$ cat src/rtl/xillybus_mem8_regs.sv
// xillybus_mem8_regs: user-side responder for the Xillybus seekable
// 8-bit stream, exposing scratch RAM and a small register file.
module xillybus_mem8_regs #(
    parameter logic [7:0] ID_VALUE   = 8'hA5,
    parameter logic [7:0] CTRL_RESET = 8'h00
) (
    input  logic       bus_clk,
    input  logic       trn_reset_n,
    input  logic       user_w_mem_8_wren,
    input  logic [7:0] user_w_mem_8_data,
    output logic       user_w_mem_8_full,
    input  logic       user_w_mem_8_open,
    input  logic       user_r_mem_8_rden,
    output logic [7:0] user_r_mem_8_data,
    output logic       user_r_mem_8_empty,
    output logic       user_r_mem_8_eof,
    input  logic       user_r_mem_8_open,
    input  logic [4:0] user_mem_8_addr,
    input  logic       user_mem_8_addr_update,
    output logic [7:0] ctrl_out,
    input  logic [7:0] status_in,
    input  logic [7:0] event_in,
    output logic       irq_out
);

    localparam logic [4:0] A_CTRL = 5'h10;
    localparam logic [4:0] A_STAT = 5'h11;
    localparam logic [4:0] A_IRQ  = 5'h12;
    localparam logic [4:0] A_WRC  = 5'h13;
    localparam logic [4:0] A_RDC  = 5'h14;
    localparam logic [4:0] A_ID   = 5'h1F;

    typedef enum logic [1:0] {
        S_IDLE  = 2'd0,
        S_HOLD1 = 2'd1,
        S_HOLD2 = 2'd2
    } state_t;

    state_t     r_state;
    state_t     w_state_nxt;
    logic       w_hold;

    logic [7:0] r_scratch [16];
    logic [7:0] r_ctrl;
    logic [7:0] r_status_q;
    logic [7:0] r_irq_pend;
    logic       r_irq;
    logic [7:0] r_wr_count;
    logic [7:0] r_rd_count;
    logic [7:0] r_rd_data;
    logic       r_w_open_q;
    logic       r_r_open_q;

    logic       w_wr_acc;
    logic       w_rd_acc;
    logic       w_wr_scr;
    logic       w_wr_ctrl;
    logic [7:0] w_irq_clr;
    logic [7:0] w_rd_byte;
    logic       w_w_open_rise;
    logic       w_r_open_rise;

    assign w_hold             = (r_state != S_IDLE);
    assign user_w_mem_8_full  = w_hold;
    assign user_r_mem_8_empty = w_hold;
    assign user_r_mem_8_eof   = 1'b0;
    assign user_r_mem_8_data  = r_rd_data;
    assign ctrl_out           = r_ctrl;
    assign irq_out            = r_irq;

    assign w_wr_acc = user_w_mem_8_wren & ~w_hold;
    assign w_rd_acc = user_r_mem_8_rden & ~w_hold;

    assign w_wr_scr  = w_wr_acc & ~user_mem_8_addr[4];
    assign w_wr_ctrl = w_wr_acc & (user_mem_8_addr == A_CTRL);
    assign w_irq_clr = (w_wr_acc && (user_mem_8_addr == A_IRQ))
                       ? user_w_mem_8_data : 8'h00;

    assign w_w_open_rise = user_w_mem_8_open & ~r_w_open_q;
    assign w_r_open_rise = user_r_mem_8_open & ~r_r_open_q;

    // Seek-hold state register.
    always_ff @(posedge bus_clk or negedge trn_reset_n) begin
        if (!trn_reset_n) r_state <= S_IDLE;
        else              r_state <= w_state_nxt;
    end

    // Seek-hold next state: a seek pulse always (re)starts the hold.
    always_comb begin
        w_state_nxt = S_IDLE;
        if (user_mem_8_addr_update) begin
            w_state_nxt = S_HOLD1;
        end else begin
            case (r_state)
                S_IDLE:  w_state_nxt = S_IDLE;
                S_HOLD1: w_state_nxt = S_HOLD2;
                S_HOLD2: w_state_nxt = S_IDLE;
                default: w_state_nxt = S_IDLE;
            endcase
        end
    end

    // Scratch RAM, intentionally left unreset.
    always_ff @(posedge bus_clk) begin
        if (w_wr_scr) r_scratch[user_mem_8_addr[3:0]] <= user_w_mem_8_data;
    end

    // Read mux over the full 32-byte map; reserved bytes read as zero.
    always_comb begin
        w_rd_byte = 8'h00;
        if (!user_mem_8_addr[4]) begin
            w_rd_byte = r_scratch[user_mem_8_addr[3:0]];
        end else begin
            case (user_mem_8_addr)
                A_CTRL:  w_rd_byte = r_ctrl;
                A_STAT:  w_rd_byte = r_status_q;
                A_IRQ:   w_rd_byte = r_irq_pend;
                A_WRC:   w_rd_byte = r_wr_count;
                A_RDC:   w_rd_byte = r_rd_count;
                A_ID:    w_rd_byte = ID_VALUE;
                default: w_rd_byte = 8'h00;
            endcase
        end
    end

    // Read data register, holds until the next accepted read.
    always_ff @(posedge bus_clk or negedge trn_reset_n) begin
        if (!trn_reset_n)  r_rd_data <= 8'h00;
        else if (w_rd_acc) r_rd_data <= w_rd_byte;
    end

    // Control register.
    always_ff @(posedge bus_clk or negedge trn_reset_n) begin
        if (!trn_reset_n)   r_ctrl <= CTRL_RESET;
        else if (w_wr_ctrl) r_ctrl <= user_w_mem_8_data;
    end

    // Status snapshot, sampled every cycle.
    always_ff @(posedge bus_clk or negedge trn_reset_n) begin
        if (!trn_reset_n) r_status_q <= 8'h00;
        else              r_status_q <= status_in;
    end

    // Pending events: new events win over a same-cycle clear.
    always_ff @(posedge bus_clk or negedge trn_reset_n) begin
        if (!trn_reset_n) begin
            r_irq_pend <= 8'h00;
            r_irq      <= 1'b0;
        end else begin
            r_irq_pend <= (r_irq_pend & ~w_irq_clr) | event_in;
            r_irq      <= |r_irq_pend;
        end
    end

    // Previous values of the open handles for rising-edge detection.
    always_ff @(posedge bus_clk or negedge trn_reset_n) begin
        if (!trn_reset_n) begin
            r_w_open_q <= 1'b0;
            r_r_open_q <= 1'b0;
        end else begin
            r_w_open_q <= user_w_mem_8_open;
            r_r_open_q <= user_r_mem_8_open;
        end
    end

    // Write access counter; a new open clears it ahead of counting.
    always_ff @(posedge bus_clk or negedge trn_reset_n) begin
        if (!trn_reset_n)       r_wr_count <= 8'h00;
        else if (w_w_open_rise) r_wr_count <= 8'h00;
        else if (w_wr_acc)      r_wr_count <= r_wr_count + 8'd1;
    end

    // Read access counter; a new open clears it ahead of counting.
    always_ff @(posedge bus_clk or negedge trn_reset_n) begin
        if (!trn_reset_n)       r_rd_count <= 8'h00;
        else if (w_r_open_rise) r_rd_count <= 8'h00;
        else if (w_rd_acc)      r_rd_count <= r_rd_count + 8'd1;
    end

endmodule
$ cat config.mk
export PLATFORM = asap7
export DESIGN_NAME = xillybus_mem8_regs
export DESIGN_NICKNAME = d
export VERILOG_FILES = /design/src/rtl/xillybus_mem8_regs.sv
export SDC_FILE = /design/constraint.sdc
export NUM_CORES = 1
export LEC_CHECK = 0
export ABC_CLOCK_PERIOD_IN_PS = 257
export BUFFER_PORTS_ARGS = -buffer_cell BUFx2_ASAP7_75t_R
export CORE_MARGIN = 0.5
export CORE_UTILIZATION = 40
export CORNER = BC
export DETAILED_ROUTE_END_ITERATION = 6
export GPL_ROUTABILITY_DRIVEN = 0
export PLACE_DENSITY_LB_ADDON = 0.1
export REMOVE_ABC_BUFFERS = 1
export SLEW_MARGIN = 15
export SYNTH_ARGS = -nofsm -noshare
export SYNTH_HDL_FRONTEND = slang
export SYNTH_SLANG_ARGS = --single-unit
$ cat constraint.sdc
# times in ps, capacitances in fF
create_clock -name bus_clk -period 257 [get_ports bus_clk]
set_input_delay 38.55 -clock bus_clk [delete_from_list [all_inputs] [get_ports bus_clk]]
set_output_delay 38.55 -clock bus_clk [all_outputs]
set_load 5 [all_outputs]
==> results of run 1 <==
[worst paths after layout]
path,end,slack [ps],cells after the start
hold / removal,irq_out,2,3
min in group bus_clk,r_status_q[3],7,4
setup reg to reg,r_scratch[0][5],31,6
max in group asynchronous,r_status_q[4],221,3
setup / recovery,r_scratch[0][5],31,6
hold reg to reg,r_scratch[12][1],36,1
[flip-flops by register name (all words and copies together), names as in the netlist]
signal             count
r_state                2
r_irq_pend             8
r_wr_count             8
r_w_open_q             1
irq_out                1
user_r_mem_8_data      8
r_scratch            128
ctrl_out               8
r_status_q             8
r_rd_count             8
r_r_open_q             1
[cell usage after synthesis, types with 14 or more instances]
cell type	number	share of area
OA211x2	36	0.033
OR2x2	17	0.012
OR3x1	19	0.013
BUFx2	53	0.031
NOR2x1	68	0.047
NAND2x1	192	0.13
AND2x2	14	0.0097
DFFHQNx1	128	0.30
OA21x2	92	0.074
AO21x1	62	0.043
AND3x1	24	0.017
DFFASRHQNx1	53	0.16
INVx1	64	0.022
[layer usage]
layer | vias to the layer above | part of all wire
M1 | 3323 | -
M2 | 4887 | 0.46
M3 | 403 | 0.45
M4 | 49 | 0.071
M5 | 0 | 0.018
M6 | 0 | 0
M7 | - | 0
[where the power goes]
part,switching (W),total [W],internal [W]
registers,0.000119,0.00134,0.00122
logic,0.000244,0.000537,0.000294
clock network,0.000421,0.000889,0.000467
total,0.000784,0.00276,0.00198
[worst min-delay path, stage by stage]
cell and delay [ps]:
BUFx2 10, BUFx2 15, BUFx3 24
[cell families after synthesis]
logic type,synth area share
compound gates,0.210
xor+xnor,0.00509
buf+inv,0.0739
flops,0.455
other cells,0.000694
simple gates,0.255
[per-stage QoR]
| stage | area (um^2) | utilization | instances |
|---|---|---|---|
| floorplan | 122 | - | 906 |
| global placement | 132 | 0.425 | 1117 |
| detailed placement | 132 | 0.425 | 1117 |
| CTS | 141 | 0.453 | 1200 |
| global route | 141 | 0.453 | 1200 |
| finish | 141 | 0.453 | 1200 |
[layout make-up]
cell class | count | area, um^2 | share of cell area
timing repair buffer | 132 | 10.1 | 0.0720
sequential | 181 | 57.4 | 0.407
tie | 54 | 2.36 | 0.0168
clock inverter | 9 | 0.846 | 0.00600
inverter | 66 | 2.95 | 0.0209
multi-input combinational | 605 | 59.3 | 0.421
clock buffer | 23 | 4.17 | 0.0296
tap | 130 | 3.79 | 0.0269
[cells in the final DEF (no fill, tap or decap), types with 6 or more instances in the layout]
master,count
NAND2x1,192
OA33x2,8
BUFx10,16
AND3x1,24
OR4x1,9
OR2x2,17
OR5x1,8
AND2x2,14
AOI21x1,6
AO21x1,62
BUFx2,107
INVx1,64
AO33x2,13
BUFx3,26
OA21x2,92
DFFHQNx1,128
OAI22x1,13
OA211x2,36
NOR2x1,68
DFFASRHQNx1,53
TIEHIx1,53
OR3x1,19
==> impl_results.md, run 1 <==
* CORE AREA at 311 um^2
* Hold Vio Cnt, Final at 0
* Synth unique cells at 36
* Fmax at 4430 MHz
* Crit start category: register
* Gr busiest metal: M2
* Clk Latency, worst-skew pair at between 60 and 70 ps
* Setup TNS at 0 ps
* Fraction of layout cells with a size suffix above 1 at 0.332
* Total of max-cap violations at 0
* Placement Setup Slack at 22.0 ps
* IO buf count at 54
* H-tree Lvls at 4
* Total GRT Usage at 0.101
* Critical path type: register to register
* M2 wire length at 1320 um
* Die Ht at ~19 um
* Number of inserted diodes at 0
* Worst setup slack after layout at roughly 31 ps
* Ys flop type: DFFHQNx1
* Final setup skew at about 5.0 ps
* Seq cells post-synth at 181
* Area grow syn2layout at 11.8%
* Final nets at 1093
* Min-Delay Path Class: input pin to async pin
* M2 usage in global routing at 0.269
* Leak at between 80 and 90 nW
* Relative slew slack at 0.652
* Clock buffer depth at 2
* Largest net degree at the start of global routing at 46
* Unrepaired setup endpoints after global routing: no
* Syn Area/Cell at approximately 0.14 um^2
* M4 WL at around 200 um
* DRT Wirelength at around 2900 um
* Worst-Margin Slew at 111 ps
* Root Driver: BUFx4
* Drt drc at 0
* Filler Cell Count at 1616
* Initial DRC count at approximately 180
* First-pass GRT wire length at ~4300 um
* CP cell instances: AND2x4 -> INVx4 -> OR5x1 -> OR3x1 -> NAND2x1 -> OA21x2
* Worst endpoint required time at just over 300 ps
* IO Pins at 56
* Post-Synthesis Cells at 929
* M3 WL at about 1300 um
* Register area share after synthesis at 0.455
* Pins Over Slew Limit at 0
* Global-route M3 utilization at 0.185
* # clock sinks at 181
* Period Utilization, post-route at 0.878
* Vias in the first global route at around 7600
* Crit path max fanout at 15
* WHS at between 2 and 2.5 ps
* Fin crit period at 226 ps
* Critical path buffers and inverters at 1
* WL/cell at between 2 and 2.5 um
* DR vias at about 8700
* Hold buffers post-CTS at 51
* Die ar. at roughly 350 um^2
* Post-Synthesis Cell Area at around 130 um^2
* Biggest cell delay along the critical path at 61 ps
* Pwr/cell area at between 15000 and 20000 mW/mm^2
* Drt first pass iters at 4
* Die width at about 19 um
* CTS Buf Count at 17
* Slowest library cell on the worst path: OR3x1
* Reg2reg start: r_state[1]
* Clk slew on worst S/H paths at about 15 ps
* Setup Fix Bufs, Post-CTS at 0
* Family with the most delay on the worst path: simple AND/OR/NAND/NOR gates
* Crit path from: r_state[1]
* HPWL Detailed at between 1500 and 2000 um
* Vias per cell at ~7.2
* Core Rows at 65
* CP Capture Type: register
* Post-route total power at approximately 0.0028 W
* Post-synth ARST share at 0.293
* WP data arrival at about 280 ps
* Antenna Nets Post-Route at 0
* VDD IR max at between 6000 and 7000 uV
* Total congestion overflow at 0
* M4 Track Usage GR at 0.0253
* PostCTS Resize Cnt at 0
* YS warnings at 1
* Run status: completed
* Final setup viols at 0
* Initial Util at 0.406
* CTS tree: built
(Power assumes the default switching activity.)
==> run 2: changes to the inputs <==
- ABC_CLOCK_PERIOD_IN_PS: 257 -> 250
- CORE_MARGIN: 0.5 -> unset
- CORE_UTILIZATION: 40 -> 50
- clock period: 257 -> 250 ps (I/O delays scaled with it)
==> impl_results.md, run 2 (synthesized netlist as in run 1, its figures left out) <==
* Clk Latency, worst-skew pair at between 60 and 70 ps
* Vias per cell at 7.32
* # clock sinks at 181
* Largest net degree at the start of global routing at 37
* Area grow syn2layout at 13.6%
* Final setup viols at 0
* WL/cell at between 2 and 2.5 um
* Die Ht at approximately 18 um
* Pins Over Slew Limit at 0
* Setup Fix Bufs, Post-CTS at 0
* Pwr/cell area at between 20000 and 25000 mW/mm^2
* Max reg flops at ~130
* Most common cell after layout, fill and taps aside: NAND2x1
* WHS at roughly 3.6 ps
* Initial DRC count at ~270
* IO buf count at 54
* Root Driver: BUFx4
* WP data arrival at between 200 and 300 ps
* H-tree Lvls at 4
* Final nets at 1095
* Final setup skew at approximately 6.1 ps
* Worst-Margin Slew at 130 ps
* Hold Vio Cnt, Final at 0
* Placed Instances at approximately 1100
* Total of max-cap violations at 0
* Clock buffer depth at 2
* Initial Util at 0.509
* Min-Delay Path Class: input pin to register
* Final cell count without fillers at roughly 1200
* Unrepaired setup endpoints after global routing: no
* Period Utilization, post-route at 0.911
* Fraction of layout cells with a size suffix above 1 at 0.333
* Placed Area at between 100 and 150 um^2
* Worst endpoint required time at just over 300 ps
* Run status: completed
* CP Capture Type: register
* Fin crit period at about 230 ps
* Core Rows at 58
* Leak at between 80 and 90 nW
* Vias in the first global route at a little under 8000
* Crit start category: register
* First-pass GRT wire length at 4220 um
* VDD IR max at between 10000 and 15000 uV
* CTS tree: built
* Antenna Nets Post-Route at 0
* Critical path type: register to register
* Placement Setup Slack at around 22 ps
* Most frequent cells in the layout: 192 x NAND2x1, 128 x DFFHQNx1, 104 x BUFx2
* DRT Wirelength at around 2700 um
* Design Area, Final at roughly 140 um^2
* Die ar. at approximately 320 um^2
* Crit path max fanout at 16
* Worst setup slack after layout at 22.3 ps
* Clk slew on worst S/H paths at about 19 ps
* Fmax at 4390 MHz
* DR vias at between 8000 and 9000
* CORE AREA at 248 um^2
* Number of inserted diodes at 0
* CTS Buf Count at 17
* Die width at 17.9 um
* HPWL Detailed at around 1900 um
* Drt drc at 0
* Total GRT Usage at 0.104
* Total congestion overflow at 0
* Drt first pass iters at 4
* Relative slew slack at 0.595
* IO Pins at 56
[run 2: cell type report]
cell class,count,area [um^2]
clock buffers,21,4.75
clock inverters,11,2.48
fillers,1290,104
inverters,66,2.95
multi-input cells,605,59.3
flip-flops and latches,181,57.4
well taps,116,3.38
tie cells,54,2.36
repair buffers,134,10.7
[run 2: worst paths after layout]
| path | slack (ps) | end | start | depth (start not counted) |
|---|---|---|---|---|
| worst max-delay path | 22 | r_scratch[0][7] | r_state[1] | 7 |
| worst min-delay path | 4 | r_status_q[1] | status_in[1] | 4 |
| worst max register to register | 22 | r_scratch[0][7] | r_state[1] | 7 |
| worst min register to register | 36 | r_scratch[12][1] | r_scratch[12][1] | 1 |
| max in group asynchronous | 172 | r_irq_pend[4] | trn_reset_n | 3 |
| min in group asynchronous | 4 | r_rd_count[7] | trn_reset_n | 2 |
[run 2: metal layers]
layer	wire [um]	up-vias	global-route usage
M1	-	3327	-
M2	1090	4834	0.247
M3	1360	477	0.213
M4	227	56	0.0262
M5	40	0	0.0193
M6	0	0	0
M7	0	-	0
[run 2: what timing repair did]
action	CTS	global route
endpoints found under the hold margin	65	0
resized for setup	0	0
hold buffers	50	0
[run 2: critical path, cell delays in order, from the launching register on]
cell	delay, ps
DFFASRHQNx1	46
AND2x4	20
INVx4	6
OR5x1	58
OR3x1	27
BUFx3	25
NAND2x1	12
OA21x2	16
[run 2: power breakdown]
part | switching, W | leakage (nW) | internal [W] | total (W)
clock network | 0.000486 | 5.66 | 0.000582 | 0.00107
logic | 0.000250 | 54.7 | 0.000305 | 0.000555
registers | 0.000122 | 23.9 | 0.00125 | 0.00137
total | 0.000858 | 84.2 | 0.00214 | 0.00299
[run 2: per-stage QoR]
stage	power, W	utilization	setup TNS [ps]
final	0.00299	0.578	0
after floorplan	0.00181	-	-9.76
after detailed placement	0.00194	0.534	0
after global routing	0.00306	0.578	0
after CTS	0.00300	0.578	0
after global placement	0.00194	0.534	0
==> run 3: changes to the inputs <==
- HOLD_SLACK_MARGIN: unset -> 10.0
- REMOVE_ABC_BUFFERS: 1 -> unset
==> impl_results.md, run 3 (synthesized netlist as in run 1, its figures left out) <==
* WP data arrival at about 300 ps
* Biggest cell delay along the critical path at between 50 and 60 ps
* Clk slew on worst S/H paths at between 10 and 15 ps
* Clock buffer depth at 2
* Clk network pwr share at 0.341
* WL/cell at roughly 2.3 um
* Filler Cell Count at 1296
* Slowest library cell on the worst path: DFFASRHQNx1
* Final setup viols at 0
* Unrepaired setup endpoints after global routing: no
* Drt first pass iters at 4
* VDD IR max at between 9000 and 10000 uV
* CORE AREA at approximately 250 um^2
* Worst endpoint required time at slightly above 300 ps
* First-pass GRT wire length at just over 4000 um
* Placed Area at 132 um^2
* DR vias at 8681
* Die Ht at around 18 um
* Drt drc at 0
* Period Utilization, post-route at 0.924
* Setup TNS at 0 ps
* Core Rows at 58
* Final cell count without fillers at 1201
* Leak at roughly 85 nW
* Sw Share at 0.280
* Initial DRC count at around 220
* Total congestion overflow at 0
* Initial Util at 0.509
* Design Area, Final at between 100 and 150 um^2
* Top routing layer in use: M5
* M2 wire length at 1160 um
* CTS Buf Count at 17
* Power Internal at roughly 0.0021 W
* Crit path max fanout at 12
* CP Capture Type: register
* Largest net degree at the start of global routing at 54
* Final nets at between 1000 and 1500
* Vias per cell at 7.23
* Relative slew slack at 0.459
* Vias in the first global route at ~7600
* Most frequent cells in the layout: 192 x NAND2x1, 128 x DFFHQNx1, 122 x BUFx2
* Critical path buffers and inverters at 2
* Total GRT Usage at 0.103
* Antenna Nets Post-Route at 0
* Total of max-cap violations at 0
* IO Pins at 56
* M4 WL at 194 um
* M3 WL at roughly 1300 um
* CTS tree: built
* Worst-Margin Slew at approximately 170 ps
* Number of inserted diodes at 0
* Run status: completed
* Pwr/cell area at 20500 mW/mm^2
* Most common cell after layout, fill and taps aside: NAND2x1
* Placed Instances at roughly 1100
* Fraction of layout cells with a size suffix above 1 at 0.341
* Crit start category: register
* Fin util at 0.577
* DRT Wirelength at between 2000 and 3000 um
* Die ar. at 320 um^2
* # clock sinks at about 180
* IO buf count at 54
* Max reg flops at ~130
* Final setup skew at ~9.5 ps
* Pins Over Slew Limit at 0
* Share of total power in combinational logic at 0.189
* Fmax at roughly 4300 MHz
* Family with the most delay on the worst path: simple AND/OR/NAND/NOR gates
* Hold Vio Cnt, Final at 0
* Root Driver: BUFx4
* CP most frequent cell: NOR2x1
* Reg power frac at 0.470
* WHS at 12.4 ps
* P_sw at just over 0.0008 W
* H-tree Lvls at 4
* HPWL Detailed at between 1500 and 2000 um
* Fin crit period at 231 ps
* Die width at ~18 um
* Clk Latency, worst-skew pair at 68 ps
* CP cell instances: AND2x4 -> INVx4 -> OR5x1 -> BUFx3 -> NOR2x1 -> NOR2x1 -> AO21x1
* Min-Delay Path Class: input pin to register
* Critical path type: register to register
* Area grow syn2layout at 13.3%
run 3: cell types whose count changed in the layout (fill, tap and decap cells not counted), moves of 2 or more:
| cell | change |
|---|---|
| CKINVDCx6p67 | -2 |
| BUFx6f | -5 |
| BUFx8 | +2 |
| BUFx2 | +18 |
| INVx3 | +3 |
run 3: per-stage QoR:
step | power (W) | setup slack [ps]
6_report | 0.00292 | 19.1
5_1_grt | 0.00300 | 12.7
4_1_cts | 0.00293 | 24.4
3_5_place_dp | 0.00193 | 18.0
3_3_place_gp | 0.00193 | 20.2
2_1_floorplan | 0.00185 | 26.7
run 3: what timing repair did:
item | in CTS | in global routing
setup buffers | 0 | 0
hold buffers | 68 | 0
resized for setup | 0 | 0
hold endpoints to repair | 38 | 0
setup endpoints to repair | 0 | 0
run 3: power by group through the flow:
stage          Combinational [W]  Sequential, W  Clock (W)
2_1_floorplan           0.000459        0.00139          0
3_3_place_gp            0.000525        0.00140          0
3_5_place_dp            0.000529        0.00140          0
4_1_cts                 0.000552        0.00137    0.00101
5_1_grt                 0.000578        0.00138    0.00104
6_report                0.000553        0.00137   0.000997
run 3: path summary, 6_finish.rpt:
| check | startpoint | end | slack, ps | cells after the start |
|---|---|---|---|---|
| setup / recovery | r_state[1] | r_scratch[8][0] | 19 | 7 |
| hold / removal | user_w_mem_8_data[5] | r_scratch[14][5] | 12 | 2 |
| setup reg to reg | r_state[1] | r_scratch[8][0] | 19 | 7 |
| hold reg to reg | r_scratch[12][1] | r_scratch[12][1] | 35 | 1 |
| max in group asynchronous | trn_reset_n | r_irq_pend[4] | 194 | 2 |
| min in group asynchronous | trn_reset_n | r_rd_count[5] | 20 | 2 |
run 3: cell type report:
class | count | area [um^2] | area share
tap | 116 | 3.38 | 0.0237
timing repair buffer | 147 | 11.3 | 0.0788
clock buffer | 21 | 4.59 | 0.0321
inverter | 66 | 2.95 | 0.0206
sequential | 181 | 57.4 | 0.402
tie | 54 | 2.36 | 0.0165
clock inverter | 11 | 1.63 | 0.0114
multi-input combinational | 605 | 59.3 | 0.415
run 3: worst register-to-register path: stages (launching register included):
cell and delay, ps:
DFFASRHQNx1 55, AND2x4 23, INVx4 6, OR5x1 47, BUFx3 24, NOR2x1 36, NOR2x1 16, AO21x1 18
run 3: per-layer routing:
metal,GRT usage,vias to the layer above
M7,0,-
M6,0,0
M5,0.0195,0
M4,0.0223,59
M3,0.201,421
M2,0.260,4848
M1,-,3353
